[config.mk]
export PLATFORM = ihp-sg13g2
export DESIGN_NAME = pipe_hazard_ctrl
export DESIGN_NICKNAME = d
export VERILOG_FILES = /design/src/rtl/pipe_hazard_ctrl_pkg.sv /design/src/rtl/pipe_hazard_ctrl_scoreboard.sv /design/src/rtl/pipe_hazard_ctrl.sv
export SDC_FILE = /design/constraint.sdc
export NUM_CORES = 1
export LEC_CHECK = 0
export BUFFER_PORTS_ARGS = -buffer_cell sg13g2_buf_2
export CORE_MARGIN = 30
export CORE_UTILIZATION = 53
export DETAILED_ROUTE_END_ITERATION = 16
export GPL_ROUTABILITY_DRIVEN = 0
export HOLD_SLACK_MARGIN = 0.02
export MAX_ROUTING_LAYER = Metal4
export PLACE_DENSITY_LB_ADDON = 0.25
export SYNTH_ARGS = -nofsm -noshare
export SYNTH_HDL_FRONTEND = slang
export SYNTH_SLANG_ARGS = --single-unit
[constraint.sdc]
create_clock -name clk -period 1.1 [get_ports clk]
set_input_delay 0.11 -clock clk [delete_from_list [all_inputs] [get_ports clk]]
set_output_delay 0.11 -clock clk [all_outputs]
set_load 0.05 [all_outputs]
[src/rtl/pipe_hazard_ctrl_pkg.sv]
// Shared types for the pipeline hazard/control unit.
// The optional FORWARD_EN macro switches between forwarding and stall-only operation.
package pipe_hazard_ctrl_pkg;

  localparam int HC_REG_ADDR_LEN = 5;

  typedef enum logic [1:0] {
    HC_RUN    = 2'd0,
    HC_DRAIN  = 2'd1,
    HC_HALTED = 2'd2
  } hc_state_t;

endpackage

[src/rtl/pipe_hazard_ctrl_scoreboard.sv]
// In-flight destination scoreboard: one entry per write-capable stage after ID,
// entry 0 = EXE, entry DEPTH-1 = WB, plus the per-source match vectors.
module pipe_scoreboard #(
  parameter int REG_ADDR_LEN = 5,
  parameter int DEPTH        = 3,
  parameter bit R0_ZERO      = 1'b1
) (
  input  logic                    clk,
  input  logic                    rst_n,
  input  logic                    push,
  input  logic                    push_wr,
  input  logic [REG_ADDR_LEN-1:0] push_rd,
  input  logic                    push_load,
  input  logic [REG_ADDR_LEN-1:0] rs1,
  input  logic                    rs1_used,
  input  logic [REG_ADDR_LEN-1:0] rs2,
  input  logic                    rs2_used,
  output logic [DEPTH-1:0]        match_a,
  output logic [DEPTH-1:0]        match_b,
  output logic                    load_head
);

  logic [DEPTH-1:0]        valid;
  logic [DEPTH-1:0]        wr;
  logic [DEPTH-1:0]        load;
  logic [REG_ADDR_LEN-1:0] rd [DEPTH];

  // NOTE: only valid strictly needs a reset, but clearing every field keeps
  // the entries free of X so the match compare never propagates unknowns.
  always_ff @(posedge clk or negedge rst_n) begin
    if (!rst_n) begin
      valid <= '0;
      wr    <= '0;
      load  <= '0;
      for (int k = 0; k < DEPTH; k++) rd[k] <= '0;
    end else begin
      // NOTE: non-blocking assignments let every entry read its neighbour's
      // pre-edge value, which is what makes this a true shift register.
      valid[0] <= push;
      wr[0]    <= push_wr;
      rd[0]    <= push_rd;
      load[0]  <= push_load;
      for (int k = 1; k < DEPTH; k++) begin
        valid[k] <= valid[k-1];
        wr[k]    <= wr[k-1];
        rd[k]    <= rd[k-1];
        load[k]  <= load[k-1];
      end
    end
  end

  // NOTE: defaults at the top of always_comb guarantee no latch is inferred.
  always_comb begin
    match_a = '0;
    match_b = '0;
    for (int k = 0; k < DEPTH; k++) begin
      match_a[k] = rs1_used && valid[k] && wr[k] && (rd[k] == rs1) && !(R0_ZERO && (rs1 == '0));
      match_b[k] = rs2_used && valid[k] && wr[k] && (rd[k] == rs2) && !(R0_ZERO && (rs2 == '0));
    end
  end

  assign load_head = valid[0] && load[0];

endmodule

[src/rtl/pipe_hazard_ctrl.sv]
// Hazard/control unit: ID stall, bubble, branch flush, forward selects and halt drain FSM.
// Define FORWARD_EN to enable operand forwarding; otherwise any RAW hazard stalls.
module pipe_hazard_ctrl
  import pipe_hazard_ctrl_pkg::*;
#(
  parameter int REG_ADDR_LEN = HC_REG_ADDR_LEN,
  parameter int DEPTH        = 3,
  parameter bit R0_ZERO      = 1'b1,
  parameter int SEL_W        = 2
) (
  input  logic                    clk,
  input  logic                    rst_n,
  input  logic                    id_valid,
  input  logic [REG_ADDR_LEN-1:0] id_rs1,
  input  logic                    id_rs1_used,
  input  logic [REG_ADDR_LEN-1:0] id_rs2,
  input  logic                    id_rs2_used,
  input  logic [REG_ADDR_LEN-1:0] id_rd,
  input  logic                    id_wr,
  input  logic                    id_is_load,
  input  logic                    id_is_halt,
  input  logic                    exe_branch_taken,
  output logic                    stall,
  output logic                    bubble,
  output logic                    flush,
  output logic [SEL_W-1:0]        fwd_sel_a,
  output logic [SEL_W-1:0]        fwd_sel_b,
  output logic                    halt
);

  localparam int CNT_W = $clog2(DEPTH + 1);

  hc_state_t          state;
  logic [CNT_W-1:0]   cnt;
  logic [DEPTH-1:0]   match_a;
  logic [DEPTH-1:0]   match_b;
  logic               load_head;
  logic               haz;
  logic               accept;
  logic               running;

  pipe_scoreboard #(
    .REG_ADDR_LEN (REG_ADDR_LEN),
    .DEPTH        (DEPTH),
    .R0_ZERO      (R0_ZERO)
  ) u_scoreboard (
    .clk       (clk),
    .rst_n     (rst_n),
    .push      (accept),
    .push_wr   (id_wr),
    .push_rd   (id_rd),
    .push_load (id_is_load),
    .rs1       (id_rs1),
    .rs1_used  (id_rs1_used),
    .rs2       (id_rs2),
    .rs2_used  (id_rs2_used),
    .match_a   (match_a),
    .match_b   (match_b),
    .load_head (load_head)
  );

`ifdef FORWARD_EN
  // Scan oldest to youngest so the youngest producer overwrites the select.
  always_comb begin
    fwd_sel_a = '0;
    fwd_sel_b = '0;
    for (int k = DEPTH - 1; k >= 0; k--) begin
      if (match_a[k]) fwd_sel_a = SEL_W'(k + 1);
      if (match_b[k]) fwd_sel_b = SEL_W'(k + 1);
    end
    haz = id_valid && load_head && (match_a[0] || match_b[0]);
  end
`else
  logic unused_load_head;
  assign unused_load_head = load_head;
  assign fwd_sel_a = '0;
  assign fwd_sel_b = '0;
  assign haz       = id_valid && ((|match_a) || (|match_b));
`endif

  // Gated with rst_n so a mid-cycle reset silences the flush immediately.
  assign flush   = exe_branch_taken && rst_n;
  assign running = (state == HC_RUN);
  assign stall   = (haz && !flush) || !running;
  assign bubble  = (stall || flush) && running;
  assign accept  = id_valid && !stall && !flush;
  assign halt    = (state == HC_HALTED);

  // The decremented count reaching 1 means the HALT itself sits in the last
  // entry, so every older instruction has already retired.
  always_ff @(posedge clk or negedge rst_n) begin
    if (!rst_n) begin
      state <= HC_RUN;
      cnt   <= '0;
    end else begin
      case (state)
        HC_RUN: begin
          if (accept && id_is_halt) begin
            state <= HC_DRAIN;
            cnt   <= CNT_W'(DEPTH);
          end
        end
        HC_DRAIN: begin
          cnt <= cnt - 1'b1;
          if (int'(cnt) <= 2) state <= HC_HALTED;
        end
        HC_HALTED: state <= HC_HALTED;
        default:   state <= HC_RUN;
      endcase
    end
  end

endmodule

==> flow_metrics.py, run 1 <==
metrics = {
    "yosys": {
        "syn_avg_cell_area_um2": 20.4,
        "yosysSeqAreaShare_pct": 56.5,
        "synth_cells": 106,
        "synth_cell_type_count": 21,
        "synth_area_mm2": 0.00217,
        "synth_warnings": 1,
        "ys_ff_latch": 25,
    },
    "finish": {
        "antenna_cells": 0,
        "register_area_mm2": 0.00124,
        "syn_to_final_growth_pct": 26.0,
        "nFillCells": 174,
        "drive_above_1_share_pct": 30.8,
        "fin_nets": 182,
        "multi_input_area_um2": 943,
    },
    "die": {
        "dieHeight_um": 124,
        "coreArea_mm2": 0.00383,
        "die_w_um": 124,
        "num_rows": 16,
        "dieArea_mm2": 0.0154,
        "ios": 32,
        "tap-cell-count": 0,
        "start_util_pct": 56.5,
    },
    "grt": {
        "antenna_found_initial": 0,
        "gr-usage-all-layers_pct": 5.25,
        "grt_first_pass_wirelength_um": 6260,
        "overflow": 0,
        "first_global_vias": 926,
        "grt_max_degree": 9,
    },
    "sta": {
        "period_needed_ns": 1.34,
        "fmaxAchievable_ghz": 0.745,
        "rsz0062_at_grt": "true",
        "drv_fanout": 0,
        "period_share_pct": 122,
        "whs_ns": 0.169,
        "layout_setup_ws_ns": -0.243,
        "maxSlewHeadroom_pct": 90.9,
        "hold_viol_final": 0,
        "finalSetupViolations": 6,
        "tightest_slew_ns": 0.228,
        "drv_slew": 0,
        "clock_skew_ns": 0.00345,
        "finalSetupTns_ns": -0.597,
    },
    "pwr": {
        "p_seq_share_pct": 65.7,
        "combPwrFrac_pct": 21.0,
        "intPower_mw": 1.66,
        "swShare_pct": 22.9,
        "pwr-share-clk_pct": 13.2,
        "power_density_mw_per_mm2": 787,
        "p_leak_nw": 85.9,
        "vdd_drop_max_mv": 12.9,
        "p_switching_mw": 0.492,
    },
    "critical_path": {
        "path_cells": "xor2_1 -> nor4_2 -> a22oi_1 -> a21oi_2 -> nor2_2 -> o21ai_1 -> buf_4",
        "cp_num_cells": 7,
        "path_delay_family": "compound AO/OA/AOI/OAI gates",
        "slowest_delay_ns": 0.21,
        "arrival_ns": 1.23,
        "startpoint_type": "flop",
        "path_class": "flop to primary output",
        "end_kind": "primary output",
        "cpMaxStageDelayCell": "dfrbpq_2",
        "cp_max_fo": 3,
        "critPathRequiredTime_ns": 0.99,
        "reg2reg_depth": 8,
        "critPathBufInv": 1,
    },
    "clock_tree": {
        "cts-root-buf": "buf_2",
        "clkTransAtPathRegs_ns": 0.07,
        "clock_path_buffers": 2,
        "worstSkewPairLatency_ns": 0.20,
        "cts_buffers": 5,
        "cts_tree": "built",
        "clock-sinks": 25,
        "h-tree-depth": 2,
    },
    "placed_design": {
        "port_buffers": 26,
        "hpwlAfterDp_um": 3360,
    },
    "routing": {
        "ant_nets": 0,
        "drc": 0,
        "post_drt_via_cell_ratio": 5.43,
        "routedWlPerCell_um": 26.2,
        "drt_iter0_drc": 39,
        "vias": 863,
        "dr.pass1.iters": 4,
        "wl_um": 4160,
    },
    "run": {
        "drv_cap": 0,
    },
    "hold_path": {
        "worst_hold_path.num_cells": 4,
        "min_path_type": "primary input to flop",
    },
    "run_status": {
        "status": "finished with violations",
        "violations": "negative setup slack",
    },
}
worst min-delay path, stage by stage:
cell,delay [ns]
buf_2,0.06
nand2b_1,0.05
nor3_1,0.05
and2_1,0.07
layout by cell type, fill, tap and decap left out:
master	count
o21ai_1	4
nor4_1	1
a22oi_1	2
a21o_1	3
nor2_2	1
nor2_1	6
nand2b_1	4
tielo	4
dfrbpq_1	16
dlygate4sd3_1	6
or4_1	2
and2_1	3
nor4_2	5
nand2_1	6
nand4_1	2
dfrbpq_2	9
xnor2_1	3
buf_2	29
a21oi_2	2
buf_4	3
nor2b_1	1
xor2_1	28
nor3_1	2
a21oi_1	1
buf_1	13
inv_1	3
final cells by class:
cell class | count | area share, %
flip-flops and latches | 25 | 45.5
multi-input cells | 76 | 34.6
repair buffers | 46 | 16.6
clock inverters | 3 | 0.598
tie cells | 4 | 1.06
clock buffers | 5 | 1.66
Yosys cell counts, drive strengths merged:
library cell | count | area share [%]
nor2b | 1 | 0.42
buf | 4 | 1.3
nor2 | 7 | 2.5
dfrbpq | 25 | 57
and2 | 3 | 1.3
xor2 | 28 | 19
a22oi | 2 | 1.0
or4 | 2 | 1.3
nor3 | 2 | 0.84
nand2b | 4 | 1.7
nand2 | 6 | 2.0
a21o | 3 | 1.8
o21ai | 4 | 1.7
tielo | 1 | 0.34
a21oi | 3 | 1.5
nand4 | 2 | 1.0
nor4 | 6 | 4.0
xnor2 | 3 | 2.0
power by group through the flow:
stage          sequential [mW]  combinational (mW)  clock, mW
5_1_grt                   1.42               0.485      0.323
6_report                  1.41               0.451      0.284
4_1_cts                   1.41               0.451      0.292
3_5_place_dp              1.43               0.417          0
3_3_place_gp              1.42               0.405          0
2_1_floorplan             1.41               0.289          0
per-stage QoR:
stage                     power (mW)  util [%]  setup WS, ns  std cells  area (um^2)
after floorplan                 1.70         -       -0.0986        109         2190
final                           2.15      71.2        -0.243        159         2730
after global placement          1.83      65.2       -0.0648        144         2500
after detailed placement        1.84      65.2       -0.0901        144         2500
after global routing            2.23      71.2        -0.324        159         2730
after CTS                       2.15      70.8        -0.247        158         2710
metal layers:
metal / track usage, % / share of wire, % / routed length (um)
Metal3: 5.48 / 41 / 1720
Metal4: 0 / 0.63 / 26
Metal2: 10.2 / 58 / 2410
Metal5: - / 0 / 0
what timing repair did:
| item | 4_1_cts | 5_1_grt |
|---|---|---|
| pin swaps | 3 | 4 |
| hold buffers | 6 | 0 |
| endpoints found under the setup margin | 5 | 6 |
| setup buffers | 0 | 1 |
| gates resized for setup | 11 | 3 |
| hold endpoints to repair | 6 | 0 |
cell families after synthesis:
kind of cell	count (synthesis)	share of synthesized area [%]
XOR/XNOR	31	20.8
AND/OR/NAND/NOR	33	15.1
buffers and inverters	4	1.34
flip-flops	25	56.5
AO/OA/AOI/OAI	12	5.94
other	1	0.335
worst paths after layout:
path	from	endpoint	slack (ns)
max	u_scoreboard.rd[4]	stall	-0.24
min	id_valid	u_scoreboard.valid[0]	0.17
max reg2reg	u_scoreboard.rd[4]	state[0]	-0.04
min reg2reg	u_scoreboard.wr[1]	u_scoreboard.wr[2]	0.22
max in group asynchronous	rst_n	u_scoreboard.wr[1]	0.52
min in group asynchronous	rst_n	u_scoreboard.wr[0]	0.29
registers in the layout, indices dropped and copies added (netlist names):
| register | cells |
|---|---|
| u_scoreboard.wr | 3 |
| u_scoreboard.valid | 3 |
| state | 2 |
| cnt | 2 |
| u_scoreboard.rd | 15 |
(Power assumes the default switching activity.)
==> inputs of run 2 (changes only) <==
--- a/config.mk
+++ b/config.mk
@@ -7,7 +7,8 @@
 export LEC_CHECK = 0
 export BUFFER_PORTS_ARGS = -buffer_cell sg13g2_buf_2
 export CORE_MARGIN = 30
-export CORE_UTILIZATION = 53
+export CORE_UTILIZATION = 54
+export CTS_BUF_LIST = sg13g2_buf_2 sg13g2_buf_4 sg13g2_buf_8
 export DETAILED_ROUTE_END_ITERATION = 16
 export GPL_ROUTABILITY_DRIVEN = 0
 export HOLD_SLACK_MARGIN = 0.02
==> flow_metrics.py, run 2 (synthesis gave the netlist of run 1 again) <==
metrics = {
    "grt": {
        "antenna_found_initial": 0,
        "first_global_vias": 942,
        "gr-usage-all-layers_pct": 5.13,
        "grt_max_degree": 9,
        "overflow": 0,
        "grt_first_pass_wirelength_um": 6190,
    },
    "finish": {
        "reg_top3": "u_scoreboard.rd (15), u_scoreboard.valid (3), u_scoreboard.wr (3)",
        "max_flop_register": "u_scoreboard.rd",
        "fin_nets": 181,
        "final_common_cell": "buf_2",
        "nFillCells": 182,
        "fin_cells": 158,
        "syn_to_final_growth_pct": 25.6,
        "largest_reg_flops": 15,
        "layout_common_cells": "buf_2, xor2_1, dfrbpq_1",
        "fin_area_mm2": 0.00272,
        "antenna_cells": 0,
        "drive_above_1_share_pct": 31.0,
    },
    "pwr": {
        "power_density_mw_per_mm2": 788,
        "vdd_drop_max_mv": 5.40,
        "p_leak_nw": 82.8,
        "totalPowerFinal_mw": 2.14,
    },
    "critical_path": {
        "path_cells": "xor2_1 -> nor4_2 -> nand4_1 -> a21oi_2 -> nor2_2 -> o21ai_1 -> buf_4",
        "rrSetupSlack_ns": -0.04,
        "end_kind": "primary output",
        "slowest_delay_ns": 0.21,
        "critPathBufInv": 1,
        "timing.rr.end": "cnt[1]",
        "startpoint_type": "flop",
        "cpMaxStageDelayCell": "dfrbpq_2",
        "reg2reg_depth": 8,
        "path_class": "flop to primary output",
        "r2r_start": "u_scoreboard.rd[14]",
        "cp_max_fo": 3,
        "arrival_ns": 1.24,
        "path_delay_family": "simple AND/OR/NAND/NOR gates",
        "critPathRequiredTime_ns": 0.99,
    },
    "run": {
        "drv_cap": 0,
    },
    "placed_design": {
        "dpl-instance-area_mm2": 0.00248,
        "preCtsSetupSlack_ns": -0.0965,
        "placed_cells": 143,
        "port_buffers": 26,
        "hpwlAfterDp_um": 3260,
    },
    "die": {
        "die_w_um": 123,
        "start_util_pct": 57.0,
        "dieHeight_um": 123,
        "num_rows": 16,
        "dieArea_mm2": 0.0152,
        "tap-cell-count": 0,
        "coreArea_mm2": 0.00380,
        "ios": 32,
    },
    "clock_tree": {
        "clkTransAtPathRegs_ns": 0.07,
        "clock-sinks": 25,
        "clock_path_buffers": 2,
        "h-tree-depth": 2,
        "cts_buffers": 5,
        "cts-root-buf": "buf_2",
        "worstSkewPairLatency_ns": 0.20,
        "cts_tree": "built",
    },
    "sta": {
        "drv_slew": 0,
        "finalSetupTns_ns": -0.601,
        "maxSlewHeadroom_pct": 91.7,
        "layout_setup_ws_ns": -0.249,
        "rsz0062_at_grt": "true",
        "hold_viol_final": 0,
        "period_share_pct": 123,
        "tightest_slew_ns": 0.209,
        "fmaxAchievable_ghz": 0.742,
        "period_needed_ns": 1.35,
        "drv_fanout": 0,
        "finalSetupViolations": 5,
        "clock_skew_ns": 0.00522,
    },
    "routing": {
        "vias": 834,
        "ant_nets": 0,
        "post_drt_via_cell_ratio": 5.28,
        "drt_iter0_drc": 33,
        "drc": 0,
        "dr.pass1.iters": 4,
        "routedWlPerCell_um": 25.8,
        "wl_um": 4080,
    },
    "run_status": {
        "status": "finished with violations",
        "violations": "negative setup slack",
    },
    "hold_path": {
        "min_path_type": "primary input to async pin",
    },
}
## run 2: stage by stage
stage / util [%] / hold WS (ns)
floorplan: - / 0.142
detailed placement: 65.3 / 0.196
finish: 71.6 / 0.111
global placement: 65.3 / 0.195
CTS: 70.8 / 0.107
global route: 71.6 / 0.0960
## run 2: worst max-delay path by stage
stage                              from      to  slack, ns  depth (start not counted)
CTS                 u_scoreboard.rd[12]   stall      -0.26                          7
detailed placement            id_rs2[4]   stall       -0.1                          8
global placement              id_rs2[4]   stall      -0.04                          8
floorplan           u_scoreboard.rd[12]  bubble       -0.1                          6
finish              u_scoreboard.rd[14]   stall      -0.25                          7
global route         u_scoreboard.rd[2]   stall      -0.37                          7
## run 2: layout make-up
class                      instances  area (um^2)  share of cell area, %
clock inverter                     3         16.3                  0.600
clock buffer                       5         45.4                   1.67
sequential                        25         1240                   45.5
timing repair buffer              45          443                   16.3
multi-input combinational         76          949                   34.9
tie                                4         29.0                   1.07
## run 2: routing by layer
metal	GRT usage (%)	vias up	wire length [um]
Metal1	-	475	-
Metal2	9.69	351	2370
Metal3	5.57	8	1690
Metal4	0	0	25
Metal5	-	-	0
## run 2: repair_timing
| action | 4_1_cts | 5_1_grt |
|---|---|---|
| setup buffers | 0 | 1 |
| hold buffers | 6 | 0 |
| setup endpoints to repair | 5 | 6 |
| pin swaps | 1 | 1 |
| endpoints found under the hold margin | 6 | 0 |
| resized for setup | 9 | 6 |
## run 2: where the power goes
part	total [mW]	switching, mW	internal (mW)
combinational	0.451	0.253	0.198
clock	0.281	0.182	0.0995
sequential	1.41	0.0550	1.36
total	2.14	0.490	1.65
==> inputs of run 3 (changes only) <==
--- a/config.mk
+++ b/config.mk
@@ -14,6 +14,7 @@
 export HOLD_SLACK_MARGIN = 0.02
 export MAX_ROUTING_LAYER = Metal4
 export PLACE_DENSITY_LB_ADDON = 0.25
+export SKIP_LAST_GASP = 1
 export SYNTH_ARGS = -nofsm -noshare
 export SYNTH_HDL_FRONTEND = slang
 export SYNTH_SLANG_ARGS = --single-unit
==> flow_metrics.py, run 3 (synthesis gave the netlist of run 1 again) <==
metrics = {
    "run": {
        "drv_cap": 0,
    },
    "critical_path": {
        "r2r_start": "u_scoreboard.rd[14]",
        "critPathRequiredTime_ns": 0.99,
        "rrSetupSlack_ns": -0.04,
        "timing.rr.end": "cnt[1]",
        "arrival_ns": 1.24,
        "slowest_delay_ns": 0.21,
        "startpoint_type": "flop",
        "path_cells": "xor2_1 -> nor4_2 -> nand4_1 -> a21oi_2 -> nor2_2 -> o21ai_1 -> buf_4",
        "path_class": "flop to primary output",
        "cpMaxStageDelayCell": "dfrbpq_2",
        "cp_max_fo": 3,
        "reg2reg_depth": 8,
        "end_kind": "primary output",
    },
    "die": {
        "ios": 32,
        "num_rows": 16,
        "dieArea_mm2": 0.0152,
        "coreArea_mm2": 0.00380,
        "dieHeight_um": 123,
        "start_util_pct": 57.0,
        "tap-cell-count": 0,
        "die_w_um": 123,
    },
    "finish": {
        "layout_common_cells": "buf_2, xor2_1, dfrbpq_1",
        "fin_area_mm2": 0.00272,
        "fin_util_pct": 71.5,
        "antenna_cells": 0,
        "fin_nets": 181,
        "nFillCells": 182,
        "reg_top3": "u_scoreboard.rd (15), u_scoreboard.valid (3), u_scoreboard.wr (3)",
        "max_flop_register": "u_scoreboard.rd",
        "drive_above_1_share_pct": 29.7,
        "multi_input_area_um2": 949,
        "largest_reg_flops": 15,
        "syn_to_final_growth_pct": 25.5,
        "fin_cells": 158,
        "register_area_mm2": 0.00124,
        "final_common_cell": "buf_2",
    },
    "pwr": {
        "vdd_drop_max_mv": 5.40,
        "p_seq_share_pct": 65.8,
        "combPwrFrac_pct": 21.1,
        "p_leak_nw": 83.1,
        "swShare_pct": 22.9,
        "intPower_mw": 1.65,
        "power_density_mw_per_mm2": 788,
        "p_switching_mw": 0.490,
        "pwr-share-clk_pct": 13.1,
        "totalPowerFinal_mw": 2.14,
    },
    "grt": {
        "metal3_usage_pct": 5.54,
        "grt_first_pass_wirelength_um": 6180,
        "use_metal2_pct": 9.69,
        "first_global_vias": 939,
        "gr-usage-all-layers_pct": 5.12,
        "grt_max_degree": 9,
        "overflow": 0,
        "top_usage_layer": "Metal2",
        "antenna_found_initial": 0,
        "use_metal4_pct": 0,
    },
    "placed_design": {
        "hpwlAfterDp_um": 3260,
        "placed_cells": 143,
        "port_buffers": 26,
        "dpl-instance-area_mm2": 0.00248,
        "preCtsSetupSlack_ns": -0.0965,
    },
    "sta": {
        "drv_fanout": 0,
        "fmaxAchievable_ghz": 0.741,
        "rsz0062_at_grt": "true",
        "finalSetupTns_ns": -0.603,
        "maxSlewHeadroom_pct": 91.7,
        "period_share_pct": 123,
        "hold_viol_final": 0,
        "layout_setup_ws_ns": -0.249,
        "period_needed_ns": 1.35,
        "tightest_slew_ns": 0.209,
        "drv_slew": 0,
        "whs_ns": 0.111,
        "clock_skew_ns": 0.00522,
        "finalSetupViolations": 5,
    },
    "hold_path": {
        "min_path_type": "primary input to async pin",
    },
    "routing": {
        "drc": 0,
        "post_drt_via_cell_ratio": 5.28,
        "vias": 834,
        "routedWlPerCell_um": 25.8,
        "wl_um": 4080,
        "drt_iter0_drc": 31,
        "dr.pass1.iters": 4,
        "ant_nets": 0,
    },
    "clock_tree": {
        "clock_path_buffers": 2,
        "worstSkewPairLatency_ns": 0.20,
        "clkTransAtPathRegs_ns": 0.07,
        "cts_buffers": 5,
        "cts-root-buf": "buf_2",
        "h-tree-depth": 2,
        "clock-sinks": 25,
        "cts_tree": "built",
    },
    "run_status": {
        "violations": "negative setup slack",
        "status": "finished with violations",
    },
}
-- run 3: how the worst max path moves through the flow --
| stage | depth (start not counted) | slack, ns | to | start |
|---|---|---|---|---|
| 2_1_floorplan | 6 | -0.1 | bubble | u_scoreboard.rd[12] |
| 3_3_place_gp | 8 | -0.04 | stall | id_rs2[4] |
| 3_5_place_dp | 8 | -0.1 | stall | id_rs2[4] |
| 4_1_cts | 7 | -0.26 | stall | u_scoreboard.rd[10] |
| 5_1_grt | 7 | -0.37 | stall | u_scoreboard.rd[2] |
| 6_report | 7 | -0.25 | stall | u_scoreboard.rd[14] |
-- run 3: area by class of cell --
cell class | count | area share [%]
clock inverter | 3 | 0.601
tie | 4 | 1.07
timing repair buffer | 45 | 16.3
multi-input combinational | 76 | 34.9
clock buffer | 5 | 1.67
sequential | 25 | 45.5
-- run 3: worst max-delay path, delay by kind of cell (launching register included) --
family	cells	cell delay, ns
flops	1	0.21
compound gates	2	0.20
xor+xnor	1	0.11
simple gates	3	0.35
buf+inv	1	0.16
-- run 3: routing by layer --
metal   vias up  wire [um]
Metal3        8       1690
Metal1      475          -
Metal4        0         25
Metal2      351       2370
Metal5        -          0
-- run 3: power by group through the flow --
stage | logic (mW) | clock network (mW) | registers, mW
3_3_place_gp | 0.401 | 0 | 1.42
3_5_place_dp | 0.415 | 0 | 1.43
2_1_floorplan | 0.289 | 0 | 1.41
5_1_grt | 0.490 | 0.321 | 1.42
6_report | 0.451 | 0.281 | 1.41
4_1_cts | 0.449 | 0.289 | 1.41
-- run 3: timing repair --
action | in CTS | in global routing
endpoints found under the setup margin | 5 | 6
hold buffers | 6 | 0
resized for setup | 7 | 6
setup buffers | 0 | 1
cloned | 0 | 0
pin swaps | 1 | 1
hold endpoints to repair | 6 | 0
